`src/rtl/uart_tx.sv`:
```
// UART transmit serializer: a one-entry holding register feeds a shift register
// that sends start, LSB-first data, optional parity and stop bits, one bit per baud_tick.
module uart_tx #(
    parameter int DATA_BITS = 8,
    parameter int PARITY    = 0,
    parameter int STOP_BITS = 1
) (
    input  logic                 clk,
    input  logic                 reset,
    input  logic                 baud_tick,
    input  logic [DATA_BITS-1:0] in_data,
    input  logic                 in_valid,
    output logic                 in_ready,
    output logic                 tx,
    output logic                 busy,
    output logic                 frame_done
);

    localparam logic [2:0] LAST_BIT  = 3'(DATA_BITS - 1);
    localparam logic       STOP_LAST = 1'(STOP_BITS - 1);

    typedef enum logic [2:0] {
        IDLE,
        START,
        DATA,
        PAR,
        STOP
    } state_t;

    state_t               state_reg, state_next;
    logic                 tx_reg, tx_next;
    logic                 busy_reg, busy_next;
    logic                 frame_done_reg, frame_done_next;
    logic                 hold_full_reg, hold_full_next;
    logic [DATA_BITS-1:0] hold_data_reg, hold_data_next;
    logic [DATA_BITS-1:0] shift_reg, shift_next;
    logic                 parity_reg, parity_next;
    logic [2:0]           bit_cnt_reg, bit_cnt_next;
    logic                 stop_cnt_reg, stop_cnt_next;

    logic                 accept;
    logic                 launch;
    logic                 hold_parity;

    // Parity is precomputed from the holding register so it is ready at launch;
    // seeding the chain with 1 yields odd parity, 0 yields even.
    logic [DATA_BITS:0]   par_chain;
    assign par_chain[0] = (PARITY == 1);
    generate
        for (genvar gi = 0; gi < DATA_BITS; gi++) begin : g_parity
            assign par_chain[gi+1] = par_chain[gi] ^ hold_data_reg[gi];
        end
    endgenerate
    assign hold_parity = par_chain[DATA_BITS];

    assign accept = in_valid && !hold_full_reg;

    always_comb begin
        state_next      = state_reg;
        tx_next         = tx_reg;
        busy_next       = busy_reg;
        frame_done_next = 1'b0;
        hold_full_next  = hold_full_reg;
        hold_data_next  = hold_data_reg;
        shift_next      = shift_reg;
        parity_next     = parity_reg;
        bit_cnt_next    = bit_cnt_reg;
        stop_cnt_next   = stop_cnt_reg;
        launch          = 1'b0;

        if (accept) begin
            hold_full_next = 1'b1;
            hold_data_next = in_data;
        end

        case (state_reg)
            IDLE: begin
                tx_next = 1'b1;
                if (baud_tick && hold_full_reg) begin
                    launch = 1'b1;
                end
            end
            START: begin
                if (baud_tick) begin
                    tx_next      = shift_reg[0];
                    bit_cnt_next = 3'd0;
                    state_next   = DATA;
                end
            end
            DATA: begin
                if (baud_tick) begin
                    if (bit_cnt_reg == LAST_BIT) begin
                        stop_cnt_next = 1'b0;
                        if (PARITY != 0) begin
                            tx_next    = parity_reg;
                            state_next = PAR;
                        end else begin
                            tx_next    = 1'b1;
                            state_next = STOP;
                        end
                    end else begin
                        bit_cnt_next = bit_cnt_reg + 3'd1;
                        shift_next   = shift_reg >> 1;
                        tx_next      = shift_reg[1];
                    end
                end
            end
            PAR: begin
                if (baud_tick) begin
                    tx_next       = 1'b1;
                    stop_cnt_next = 1'b0;
                    state_next    = STOP;
                end
            end
            STOP: begin
                if (baud_tick) begin
                    if (stop_cnt_reg == STOP_LAST) begin
                        frame_done_next = 1'b1;
                        // A queued byte starts immediately so frames run back to back.
                        if (hold_full_reg) begin
                            launch = 1'b1;
                        end else begin
                            busy_next  = 1'b0;
                            state_next = IDLE;
                        end
                    end else begin
                        stop_cnt_next = stop_cnt_reg + 1'b1;
                    end
                end
            end
            default: begin
                tx_next    = 1'b1;
                busy_next  = 1'b0;
                state_next = IDLE;
            end
        endcase

        // Launch only happens with the holding register full, so it never
        // coincides with an accept.
        if (launch) begin
            shift_next     = hold_data_reg;
            parity_next    = hold_parity;
            hold_full_next = 1'b0;
            tx_next        = 1'b0;
            busy_next      = 1'b1;
            bit_cnt_next   = 3'd0;
            state_next     = START;
        end
    end

    always_ff @(posedge clk) begin
        if (reset) begin
            state_reg      <= IDLE;
            tx_reg         <= 1'b1;
            busy_reg       <= 1'b0;
            frame_done_reg <= 1'b0;
            hold_full_reg  <= 1'b0;
            hold_data_reg  <= '0;
            shift_reg      <= '0;
            parity_reg     <= 1'b0;
            bit_cnt_reg    <= 3'd0;
            stop_cnt_reg   <= 1'b0;
        end else begin
            state_reg      <= state_next;
            tx_reg         <= tx_next;
            busy_reg       <= busy_next;
            frame_done_reg <= frame_done_next;
            hold_full_reg  <= hold_full_next;
            hold_data_reg  <= hold_data_next;
            shift_reg      <= shift_next;
            parity_reg     <= parity_next;
            bit_cnt_reg    <= bit_cnt_next;
            stop_cnt_reg   <= stop_cnt_next;
        end
    end

    assign in_ready   = !hold_full_reg;
    assign tx         = tx_reg;
    assign busy       = busy_reg;
    assign frame_done = frame_done_reg;

endmodule

```
`config.mk`:
```
export PLATFORM = asap7
export DESIGN_NAME = uart_tx
export DESIGN_NICKNAME = d
export VERILOG_FILES = /design/src/rtl/uart_tx.sv
export SDC_FILE = /design/constraint.sdc
export NUM_CORES = 1
export LEC_CHECK = 0
export BUFFER_PORTS_ARGS = -buffer_cell BUFx2_ASAP7_75t_R
export CAP_MARGIN = 5
export CORE_ASPECT_RATIO = 0.7
export CORE_MARGIN = 1
export CORE_UTILIZATION = 40
export CORNER = TC
export DETAILED_ROUTE_END_ITERATION = 12
export PLACE_DENSITY_LB_ADDON = 0.1
export SLEW_MARGIN = 20
export SYNTH_ARGS = -nofsm -noshare
export SYNTH_HDL_FRONTEND = slang
export SYNTH_SLANG_ARGS = --single-unit
```
`constraint.sdc`:
```
# times in ps, capacitances in fF
create_clock -name clk -period 220 [get_ports clk]
set_input_delay 22 -clock clk [delete_from_list [all_inputs] [get_ports clk]]
set_output_delay 22 -clock clk [all_outputs]
set_load 1 [all_outputs]
```
### Word-level counts from Yosys, hierarchy flattened

Index checks and enable logic that the tools add are counted.

| word-level totals | value |
|---|---|
| register bits after elaboration | 27 |
| input bits | 12 |
| word-level logic and storage cells | 97 |
| output and inout port bits | 4 |

| cells by class | value |
|---|---|
| bitwise logic cells | 3 |
| eq/ne operators | 24 |
| multiplexer cells | 40 |
| reductions and logical operators | 18 |
| add/sub/neg operators | 2 |

Operators by type and width:

| operator | number |
|---|---|
| $mux W8 | 4 |
| $mux W3 | 10 |
| $ne A2 B2 Y1 const B | 11 |
| $ne A3 B3 Y1 const B | 7 |
| $mux W1 | 20 |
| $reduce_and A8 Y1 | 2 |
| $pmux W3 S5 | 1 |
| $reduce_and A4 Y1 | 3 |
| $eq A3 B2 Y1 const B | 2 |
| $eq A3 B3 Y1 const B | 2 |
| $pmux W3 S2 | 1 |
| $reduce_bool A2 Y1 | 3 |
| $reduce_and A5 Y1 | 1 |
| $pmux W1 S2 | 2 |
| $pmux W1 S4 | 1 |
| $reduce_or A4 Y1 | 1 |
| $add A3 B1 Y3 const B | 1 |
| $eq A3 B1 Y1 const B | 1 |
| $logic_not A3 Y1 | 1 |
| $not A1 Y1 | 3 |
| $pmux W1 S3 | 1 |
| $reduce_and A3 Y1 | 1 |
| $reduce_bool A3 Y1 | 1 |
| $reduce_or A3 Y1 | 1 |
| 5 further kinds | 6 |

### Logic depth before layout (Yosys ltp)

Gate-level depths: netlist of run 1.

| depth | value |
|---|---|
| depth after elaboration | 6 |
| gate-level depth with buffers | 7 |
| depth with buffers taken out | 4 |

### Worst setup path after synthesis of run 1

OpenSTA, ideal clock, no wires.

| timing | value |
|---|---|
| kind | register -> register |
| from | register state_reg[0] |
| to | register bit_cnt_reg[0] |
| stages on the path, launching flop included | 6 |
| period minus slack after synthesis | 226.3 ps |
| library setup time | 19.8 ps |
| data arrival time | 206.5 ps |
| data required time | 200.2 ps |
| setup slack | -6.3 ps |
| path buffers | 1 |
| cells stage by stage | DFFHQNx1 NAND2x2 OR3x1 BUFx6f AND5x1 AO31x2 |

| between the ends | value |
|---|---|
| word-level cells in the longest chain between the ends | 3 |
| elaborated cells on any way between the ends | 12 |
| those cells by class | eq/ne (6); mux (2); reduce/logical (4) |

Ends and longest elaborated chain:

| what | line | source |
|---|---|---|
| start, declared | 30 | `state_t state_reg, state_next;` |
| start signal, assigned | 164 | `state_reg <= state_next;` |
| $eq A3 B2 Y1 (tied with other cells) | 76 | `case (state_reg)` |
| $ne A2 B2 Y1 (no line) (tied with other cells) | -- |  |
| $reduce_and A4 Y1 (no line) or $reduce_or A2 Y1 (tied branches) | -- |  |
| end signal, assigned | 172 | `bit_cnt_reg <= bit_cnt_next;` |
| end, declared | 38 | `logic [2:0] bit_cnt_reg, bit_cnt_next;` |

Parallel ways exist; a longest one is shown, timed or not.
A chain may end at the register's enable or synchronous reset.

### Final worst setup path of run 1

| timing | value |
|---|---|
| from | register state_reg[1] |
| to | register shift_reg[5] |

| between the ends | value |
|---|---|
| word-level cells in the longest chain between the ends | 4 |
| elaborated cells on any way between the ends | 9 |
| those cells by class | eq/ne (3); mux (2); reduce/logical (4) |

Ends and longest elaborated chain:

| what | line | source |
|---|---|---|
| $eq A3 B3 Y1 or $logic_not A3 Y1 (tied branches) | 76 |  |
| $pmux W1 S2 | 76 |  |
| $ne A2 B2 Y1 (no line) or $reduce_bool A2 Y1 (tied branches) | -- |  |
| $reduce_and A3 Y1 (no line) | -- |  |
| end signal, assigned | 170 | `shift_reg <= shift_next;` |
| end, declared | 36 | `logic [DATA_BITS-1:0] shift_reg, shift_next;` |

Parallel ways exist; a longest one is shown, timed or not.

==> qor.log, run 1 <==
[status] outcome finished, violations left
[status] violations in the final reports negative setup slack
[power_and_ir_drop] maximum resistive drop on vdd 3.69 mV
[sta] relative slew slack 81.7%
[routing] top layer in use M5
[sta] hold slack 3.01 ps
[worst_setup_path] CP endpoint kind flop
[cts] clock latency on the worst-skew pair 53 ps
[hold_path] class of the most critical hold timing path in -> reg
[synthesis] top post-synthesis cells by area DFFHQNx1 36%, AND4x1 7.3%, AOI211x1 6.7%, OA211x2 6.1%, NAND2x1 5.0%
[die] height of the die 8.04 microns
[final_layout] fraction of layout cells with a size suffix above 1 48.2%
[placed_design] Placer Congestion 0.549
[sta] Final Max Slew Viols 0
[run] # Max-Cap Violations 0
[final_layout] final cell utilization of the core 50.6%
[die] Core Rows 22
[sta] count of endpoints failing setup in the final report 5
[final_layout] most frequent standard cell in the layout excluding fill and tap cells BUFx2
[final_layout] Post-Layout Inst Area 25.8 sq um
[routing] final wirelength 407 microns
[cts] # clock sinks 26
[routing] M2 routed wirelength after detailed routing 188 microns
[routing] initial drt markers 9
[synthesis] average cell area after synthesis 0.134 sq um
[routing] M4 WL 38 microns
[synthesis] portion of the post-synthesis area used by sequential elements 36.3%
[cts] worst-case clock buffer depth 2
[final_layout] area grow syn2layout 23.8%
[cts] number of buffers created by CTS 3
[global_routing] grt total ovfl 0
[routing] Pre-antenna DRT Iters 2
[routing] total length of routed M3 wires 172 microns
[final_layout] final-layout fill cell count 276
[power_and_ir_drop] total power density per cell area 10,200 nW/um^2
[sta] post-route clock skew 5.64 ps
[synthesis] Warnings, synthesis 1
[cts] # H-tree levels 1
[worst_setup_path] critical path required time 275 ps
[synthesis] gate count after technology mapping 156
[placed_design] Placement Setup Slack -1.32 ps
[routing] routed vias 1,549
[routing] post-route antenna net violation count 0
[final_layout] total inserted antenna cells 0
[sta] setup slack of the critical path after layout -1.67 ps
[global_routing] Overall Global Routing Usage 6.07%
[global_routing] first-pass GRT wire length 667 microns
[synthesis] number of distinct library cells after synthesis 31
[synthesis] library cell occupying the most area in the post-synthesis netlist DFFHQNx1
[final_layout] filler-free cell count of the finished design 243
[sta] setup repair after global routing missed its margin true
[die] Initial Utilization 40.9%
[cts] clock-pin slew of the registers on the worst-case setup and hold paths 47 ps
[global_routing] maximum number of pins on one net before global-route repair 17
[routing] average wire per standard cell 1.67 microns
[sta] actual transition at the worst max-transition pin 58.5 ps
[routing] number of DRC violations after detailed routing 0
[final_layout] # nets final 212
[synthesis] share of Yosys cell area claimed by the top area cell type 36.3%
[die] overall die area 85.5 sq um
[placed_design] placed wire-length estimate 301 microns
[worst_setup_path] signal arrival time at the worst endpoint 276 ps
[synthesis] Synthesized Nets 168
[die] core area 51.0 sq um
[cts] buffer type at the clock tree root BUFx2
[placed_design] IO buf count 15
[die] width of the die 10.6 microns
[final_layout] commonest cells after routing, fill and taps aside 27 x BUFx2, 25 x DFFHQNx1, 21 x BUFx3, 17 x INVx1, 15 x AND4x1
[synthesis] total of flip-flops plus latches after synthesis 26
[worst_setup_path] startpoint type of the worst setup path flop
[placed_design] Area after DPL 24.3 sq um
[worst_setup_path] Setup Crit Path Kind reg -> reg
[routing] detail-routed via count per cell 6.37
[cts] CTS tree done
[die] top-level I/O count 16
[placed_design] total instance count after detailed placement 225
[sta] number of hold violations in the final report 0
[global_routing] vias in the first global route 1,401
[worst_setup_path] highest net fanout along the worst path 8
[power_and_ir_drop] leak pwr 25.5 nW
[sta] final period utilization 101%
[synthesis] cell area after synthesis 20.9 sq um
[sta] Final Critical Period 222 ps
[sta] top achievable clock speed 4510 MHz
-- stage by stage --
stage	TNS (ps)	power, mW
2_1_floorplan	0	0.194
3_3_place_gp	0	0.205
3_5_place_dp	-2.01	0.205
4_1_cts	-4.89	0.265
5_1_grt	-36.7	0.271
6_report	-5.88	0.264
-- report_power, final --
group	switching (mW)	internal (mW)	leakage [nW]	total [mW]
logic	0.0256	0.0273	19.4	0.0530
registers	0.00433	0.146	5.82	0.151
clock network	0.0441	0.0162	0.281	0.0603
total	0.0741	0.190	25.5	0.264
-- metal layers --
metal  global-route usage [%]  up-vias
M1                          -      642
M2                       15.8      821
M3                       10.2       77
M4                       2.54        9
M5                       1.37        0
M6                          0        0
M7                          0        -
-- cell usage after synthesis --
library cell  number
BUFx4f             1
OA211x2           11
AND4x2             1
AO21x2             8
AO21x1             5
BUFx2              4
BUFx6f             3
INVx1             17
AND5x1             1
OA21x2             5
OAI22x1            1
AND3x1             8
AND4x1            15
AND2x2             2
AND2x4             2
BUFx3              4
OR2x4              1
BUFx12f            1
AOI221x1           1
NAND2x2            2
NOR3x1             1
OR3x1              4
OAI21x1            2
NAND2x1           12
INVx2              2
AOI211x1           8
AO31x2             1
NOR2x1             3
DFFHQNx1          26
OR4x1              3
AO211x2            1
-- worst paths after layout --
path / start / end / slack, ps / cells after the start
max: state_reg[1]$_SDFFE_PP0P_ / shift_reg[5]$_SDFFE_PP0P_ / -2 / 5
min: in_valid / hold_full_reg$_SDFFE_PP0P_ / 3 / 3
max reg2reg: state_reg[1]$_SDFFE_PP0P_ / shift_reg[5]$_SDFFE_PP0P_ / -2 / 5
min reg2reg: shift_reg[4]$_SDFFE_PP0P_ / shift_reg[3]$_SDFFE_PP0P_ / 77 / 2
-- layout make-up --
| type | count | area [sq um] | share of cell area [%] |
|---|---|---|---|
| clock buffers | 3 | 0.219 | 0.847 |
| clock inverters | 1 | 0.0729 | 0.282 |
| inverters | 19 | 0.875 | 3.39 |
| multi-input cells | 98 | 11.2 | 43.3 |
| flip-flops and latches | 26 | 7.60 | 29.4 |
| well taps | 44 | 1.28 | 4.97 |
| repair buffers | 52 | 4.61 | 17.8 |
-- critical path, stage by stage (launching register included) --
cell      delay [ps]
DFFHQNx1          72
BUFx6f            29
OR4x1             50
BUFx6f            30
AND4x1            18
AO21x2            24
-- what timing repair did --
| item | in CTS | in global routing |
|---|---|---|
| hold buffers | 9 | 0 |
| gates resized for setup | 4 | 2 |
| hold endpoints to repair | 9 | 0 |
| pin swaps | 8 | 7 |
| endpoints found under the setup margin | 10 | 12 |
| setup buffers | 4 | 1 |
-- kinds of logic after synthesis --
family / count (synthesis) / synth area share (%)
and+or+nand+nor: 55 / 26.2
AOI/OAI and AO/OA: 43 / 26.3
buffers and inverters: 32 / 11.1
DFF: 26 / 36.3
Power figures use the tool's default switching activity.
==> run 2, diff against run 1 <==
--- a/config.mk
+++ b/config.mk
@@ -12,7 +12,7 @@
 export CORE_UTILIZATION = 40
 export CORNER = TC
 export DETAILED_ROUTE_END_ITERATION = 12
-export PLACE_DENSITY_LB_ADDON = 0.1
+export PLACE_DENSITY_LB_ADDON = 0.08
 export SLEW_MARGIN = 20
 export SYNTH_ARGS = -nofsm -noshare
 export SYNTH_HDL_FRONTEND = slang
==> run 2 against run 1 <==
  * The flow still finishes with violations (negative setup slack)
  * Clock power fell by 2%
  * Cell area decreased by 0.40%
  * Clock skew is 0.86 ps lower
  * Global-route usage decreased by 0.20 points
  * Via count fell by 0.97%
  * Power shrank 0.33%
  * Register-to-register slack about the same
  * Cell count fell by 0.41%
  * Non-clock buffer count is 1 lower
  * Worst setup slack better by 0.80 ps
==> qor.log, run 2 (synthesis results as in run 1) <==
[cts] worst-case clock buffer depth 2 [unchanged]
[sta] Total Neg Setup Slack -2.54 ps [+3.33 ps]
[placed_design] total instance count after detailed placement 224 [-0.44%]
[cts] CTS tree done
[final_layout] # nets final 211 [-0.47%]
[sta] setup slack of the critical path after layout -0.867 ps [+0.805 ps]
[placed_design] placed wire-length estimate 304 microns [+0.80%]
[global_routing] grt total ovfl 0 [unchanged]
[global_routing] vias in the first global route 1,410 [+0.64%]
[final_layout] commonest cells after routing, fill and taps aside 29 x BUFx2, 25 x DFFHQNx1, 19 x BUFx3, 16 x INVx1, 15 x AND4x1
[cts] clock latency on the worst-skew pair 51 ps [-2 ps]
[die] height of the die 8.04 microns [unchanged]
[sta] count of endpoints failing setup in the final report 4 [-1]
[global_routing] Overall Global Routing Usage 5.87% [-0.20 points]
[final_layout] filler-free cell count of the finished design 242 [-0.41%]
[worst_setup_path] worst reg2reg setup slack -0.9 ps [about the same]
[routing] final wirelength 406 microns [-0.25%]
[sta] Final Critical Period 221 ps [-0.805 ps]
[global_routing] first-pass GRT wire length 646 microns [-3.1%]
[status] outcome finished, violations left
[final_layout] fraction of layout cells with a size suffix above 1 48.5% [+0.24 points]
[routing] routed vias 1,534 [-0.97%]
[cts] # clock sinks 26 [unchanged]
[power_and_ir_drop] maximum resistive drop on vdd 4.13 mV [+12%]
[sta] relative slew slack 85.3% [+3.6 points]
[cts] buffer type at the clock tree root BUFx2
[die] width of the die 10.6 microns [unchanged]
[worst_setup_path] Setup Crit Path Kind reg -> reg
[sta] actual transition at the worst max-transition pin 47.0 ps [-11.5 ps]
[routing] Pre-antenna DRT Iters 2 [unchanged]
[die] overall die area 85.5 sq um [unchanged]
[worst_setup_path] startpoint type of the worst setup path flop
[sta] post-route clock skew 4.78 ps [-0.862 ps]
[routing] post-route antenna net violation count 0 [unchanged]
[hold_path] class of the most critical hold timing path in -> reg
[sta] final period utilization 100% [-0.37 points]
[power_and_ir_drop] leak pwr 25.2 nW [-1.1%]
[global_routing] maximum number of pins on one net before global-route repair 19 [+2]
[worst_setup_path] signal arrival time at the worst endpoint 273 ps [-3 ps]
[sta] top achievable clock speed 4530 MHz [+0.36%]
[sta] number of hold violations in the final report 0 [unchanged]
[final_layout] final-layout fill cell count 262 [-5.1%]
[die] Core Rows 22 [unchanged]
[die] Initial Utilization 40.9% [unchanged]
[power_and_ir_drop] sum of internal, switching and leakage power 0.263 mW [-0.33%]
[sta] Final Max Slew Viols 0 [unchanged]
[final_layout] most frequent standard cell in the layout excluding fill and tap cells BUFx2
[power_and_ir_drop] total power density per cell area 10,200 nW/um^2 [about the same]
[cts] number of buffers created by CTS 3 [unchanged]
[routing] initial drt markers 14 [+5]
[routing] average wire per standard cell 1.68 microns [+0.17%]
[placed_design] Placement Setup Slack -0.729 ps [+0.594 ps]
[routing] number of DRC violations after detailed routing 0 [unchanged]
[cts] # H-tree levels 1 [unchanged]
[final_layout] total inserted antenna cells 0 [unchanged]
[die] top-level I/O count 16 [unchanged]
[sta] setup repair after global routing missed its margin true
[final_layout] area grow syn2layout 23.3%
[die] core area 51.0 sq um [unchanged]
[placed_design] Placer Congestion 0.520 [-5.2%]
[routing] detail-routed via count per cell 6.34 [-0.56%]
[sta] hold slack 6.13 ps [+3.12 ps]
[worst_setup_path] CP endpoint kind flop
[worst_setup_path] highest net fanout along the worst path 7 [-1]
[status] violations in the final reports negative setup slack
[run] # Max-Cap Violations 0 [unchanged]
[worst_setup_path] critical path required time 272 ps [-2 ps]
[cts] clock-pin slew of the registers on the worst-case setup and hold paths 43 ps [-4 ps]
[placed_design] IO buf count 15 [unchanged]
## run 2: metrics by stage
stage / utilization [%] / instance area [sq um]
final: 50.4 / 25.7
after global routing: 50.4 / 25.7
after CTS: 49.5 / 25.2
after detailed placement: 47.4 / 24.2
after global placement: 47.4 / 24.2
after floorplan: - / 21.1
## run 2: path summary, 6_finish.rpt
check                                                   start                         end  cells after the start
worst max-delay path                state_reg[1]$_SDFFE_PP0P_   shift_reg[6]$_SDFFE_PP0P_                      5
worst min register to register  hold_data_reg[7]$_SDFFE_PP0P_   shift_reg[7]$_SDFFE_PP0P_                      2
worst max register to register      state_reg[1]$_SDFFE_PP0P_   shift_reg[6]$_SDFFE_PP0P_                      5
worst min-delay path                                 in_valid  hold_full_reg$_SDFFE_PP0P_                      3
## run 2: critical path, stage by stage (launching register included)
cell and delay, ps:
DFFHQNx1 71, BUFx6f 28, OR4x1 47, BUFx3 32, AND4x1 18, AO21x2 24
## run 2: power by group
group | switching (mW) | internal (mW)
Combinational | 0.0257 | 0.0274
Sequential | 0.00436 | 0.147
Clock | 0.0407 | 0.0186
## run 2: timing repair
item,4_1_cts,5_1_grt
gates resized for setup,0,7
hold endpoints to repair,9,0
setup buffers,1,2
pin swaps,10,2
hold buffers,9,0
endpoints found under the setup margin,10,13
cloned,0,2
## run 2: cell type report
class / count / area (sq um) / area share, %
inverters: 19 / 0.875 / 3.40
clock buffers: 4 / 0.292 / 1.13
multi-input cells: 98 / 11.2 / 43.4
well taps: 44 / 1.28 / 4.99
flip-flops and latches: 26 / 7.60 / 29.5
repair buffers: 51 / 4.51 / 17.5
## run 2: layer usage
| metal | part of all wire [%] | global-route usage, % | up-vias | wire [microns] |
|---|---|---|---|---|
| M1 | - | - | 640 | - |
| M2 | 46 | 15.1 | 811 | 187 |
| M3 | 42 | 9.57 | 76 | 172 |
| M4 | 9.9 | 3.45 | 7 | 40 |
| M5 | 1.7 | 0.880 | 0 | 7 |
| M6 | 0 | 0 | 0 | 0 |
| M7 | 0 | 0 | - | 0 |
==> run 3, diff against run 2 <==
--- a/config.mk
+++ b/config.mk
@@ -9,7 +9,7 @@
 export CAP_MARGIN = 5
 export CORE_ASPECT_RATIO = 0.7
 export CORE_MARGIN = 1
-export CORE_UTILIZATION = 40
+export CORE_UTILIZATION = 42
 export CORNER = TC
 export DETAILED_ROUTE_END_ITERATION = 12
 export PLACE_DENSITY_LB_ADDON = 0.08
==> run 3 against run 2 <==
  * Utilization rose by 2.7 points
  * The flow still finishes with violations (negative setup slack)
  * Wire length fell by 2.5%
  * Clock skew grew 0.88 ps
  * Global-route usage rose by 0.33 points
  * Critical path type unchanged
  * Largest cell class unchanged
==> qor.log, run 3 (synthesis results as in run 1) <==
[final_layout] area grow syn2layout 20.9%
[cts] buffer type at the clock tree root BUFx2
[routing] M2 routed wirelength after detailed routing 186 microns [-0.53%]
[worst_setup_path] critical register-to-register path startpoint state_reg[1]$_SDFFE_PP0P_
[worst_setup_path] signal arrival time at the worst endpoint 264 ps [-9 ps]
[worst_setup_path] CP endpoint kind flop
[worst_setup_path] first element of the critical path state_reg[1]$_SDFFE_PP0P_
[sta] Final Max Slew Viols 0 [unchanged]
[final_layout] most frequent standard cell in the layout excluding fill and tap cells BUFx2
[global_routing] Overall Global Routing Usage 6.21% [+0.33 points]
[die] top-level I/O count 16 [unchanged]
[die] Core Rows 21 [-4.5%]
[die] Initial Utilization 44.0% [+3.1 points]
[cts] # clock sinks 26 [unchanged]
[sta] Final Critical Period 223 ps [+2.55 ps]
[placed_design] IO buf count 15 [unchanged]
[worst_setup_path] critical path required time 261 ps [-12 ps]
[cts] clock latency on the worst-skew pair 52 ps [about the same]
[cts] worst-case clock buffer depth 2 [unchanged]
[run] # Max-Cap Violations 0 [unchanged]
[sta] actual transition at the worst max-transition pin 70.9 ps [+23.9 ps]
[die] overall die area 82.3 sq um [-3.7%]
[cts] number of buffers created by CTS 3 [unchanged]
[global_routing] grt total ovfl 0 [unchanged]
[final_layout] total inserted antenna cells 0 [unchanged]
[placed_design] Placer Congestion 0.556 [+6.9%]
[routing] detail-routed via count per cell 6.37 [+0.49%]
[global_routing] maximum number of pins on one net before global-route repair 19 [unchanged]
[sta] setup slack of the critical path after layout -3.42 ps [-2.55 ps]
[final_layout] fraction of layout cells with a size suffix above 1 46.1% [-2.4 points]
[worst_setup_path] terminus of the critical flop-to-flop path bit_cnt_reg[0]$_SDFFE_PP0P_
[worst_setup_path] Setup Crit Path Kind reg -> reg
[sta] Total Neg Setup Slack -18.4 ps [-15.9 ps]
[worst_setup_path] worst reg2reg setup slack -3 ps [-3 ps]
[sta] relative slew slack 77.8% [-7.5 points]
[final_layout] commonest cells after routing, fill and taps aside 27 x BUFx2, 25 x DFFHQNx1, 17 x INVx1, 15 x AND4x1, 15 x BUFx3
[sta] number of hold violations in the final report 0 [unchanged]
[sta] post-route clock skew 5.65 ps [+0.875 ps]
[placed_design] Placement Setup Slack -5.14 ps [-4.42 ps]
[routing] routed vias 1,497 [-2.4%]
[routing] number of DRC violations after detailed routing 0 [unchanged]
[cts] CTS tree done
[worst_setup_path] startpoint type of the worst setup path flop
[hold_path] class of the most critical hold timing path in -> reg
[routing] M4 WL 31 microns [-23%]
[power_and_ir_drop] maximum resistive drop on vdd 4.83 mV [+17%]
[routing] post-route antenna net violation count 0 [unchanged]
[power_and_ir_drop] total power density per cell area 10,400 nW/um^2 [+1.3%]
[die] height of the die 7.90 microns [-1.8%]
[routing] final wirelength 396 microns [-2.5%]
[power_and_ir_drop] leak pwr 24.4 nW [-3.1%]
[routing] Pre-antenna DRT Iters 3 [+1]
[sta] final period utilization 102% [+1.2 points]
[global_routing] vias in the first global route 1,414 [+0.28%]
[routing] average wire per standard cell 1.69 microns [+0.44%]
[placed_design] Area after DPL 23.8 sq um [-1.8%]
[die] core area 47.5 sq um [-6.9%]
[status] outcome finished, violations left
[final_layout] Post-Layout Inst Area 25.2 sq um [-1.9%]
[status] violations in the final reports negative setup slack
[worst_setup_path] r2r worst-path depth 5 [unchanged]
[sta] count of endpoints failing setup in the final report 10 [+6]
[cts] clock-pin slew of the registers on the worst-case setup and hold paths 47 ps [+4 ps]
[final_layout] # nets final 206 [-2.4%]
[worst_setup_path] highest net fanout along the worst path 5 [-2]
[routing] initial drt markers 67 [+53]
[placed_design] placed wire-length estimate 290 microns [-4.5%]
[sta] top achievable clock speed 4480 MHz [-1.1%]
[routing] total length of routed M3 wires 169 microns [-1.7%]
[worst_setup_path] end point of the critical path bit_cnt_reg[0]$_SDFFE_PP0P_
[die] width of the die 10.4 microns [-2.0%]
[global_routing] first-pass GRT wire length 651 microns [+0.77%]
[sta] setup repair after global routing missed its margin true
[cts] # H-tree levels 1 [unchanged]
-- run 3: cell types whose count changed in the layout (fill, tap and decap cells not counted), sizes merged --
cell,delta
BUF,-6
INV,+1
-- run 3: critical path, cell delays in order, from the launching register on --
cell and delay [ps]:
DFFHQNx1 73, BUFx6f 28, INVx3 9, AND4x2 42, AND5x2 35, AO31x2 25
-- run 3: where the power goes --
group / leakage (nW) / internal [mW] / switching [mW]
Clock: 0.281 / 0.0162 / 0.0436
Sequential: 5.82 / 0.146 / 0.00441
Combinational: 18.3 / 0.0258 / 0.0251
Total: 24.4 / 0.188 / 0.0731
-- run 3: layout make-up --
class | instances | area [sq um]
clock buffer | 3 | 0.219
clock inverter | 1 | 0.0729
fill | 248 | 22.2
inverter | 19 | 0.875
multi-input combinational | 98 | 11.2
sequential | 26 | 7.60
tap | 42 | 1.22
timing repair buffer | 46 | 4.08
-- run 3: how the worst min path moves through the flow --
stage / startpoint / endpoint / slack (ps) / depth (start not counted)
CTS: in_valid / hold_full_reg$_SDFFE_PP0P_ / 4 / 3
detailed placement: in_valid / hold_full_reg$_SDFFE_PP0P_ / 53 / 2
global route: in_valid / hold_full_reg$_SDFFE_PP0P_ / 2 / 3
finish: in_valid / hold_full_reg$_SDFFE_PP0P_ / 5 / 3
floorplan: in_valid / hold_full_reg$_SDFFE_PP0P_ / 33 / 1
global placement: in_valid / hold_full_reg$_SDFFE_PP0P_ / 55 / 2
-- run 3: layer usage --
metal	vias to the layer above	track usage, %	part of all wire [%]
M1	630	-	-
M2	799	16.1	47
M3	61	10.5	43
M4	7	2.53	7.8
M5	0	1.14	2.0
M6	0	0	0
M7	-	0	0
-- run 3: stage by stage --
step | util [%] | hold slack (ps) | instances | power [mW]
2_1_floorplan | - | 32.7 | 156 | 0.194
3_3_place_gp | 50.0 | 55.4 | 217 | 0.204
3_5_place_dp | 50.0 | 53.3 | 217 | 0.204
4_1_cts | 52.7 | 3.89 | 233 | 0.262
5_1_grt | 53.1 | 1.56 | 235 | 0.269
6_report | 53.1 | 5.46 | 235 | 0.262
-- run 3: what timing repair did --
item	in CTS	in global routing
hold buffers	9	0
resized for setup	2	1
endpoints found under the setup margin	12	13
setup buffers	3	2
endpoints found under the hold margin	9	0
pin swaps	1	1
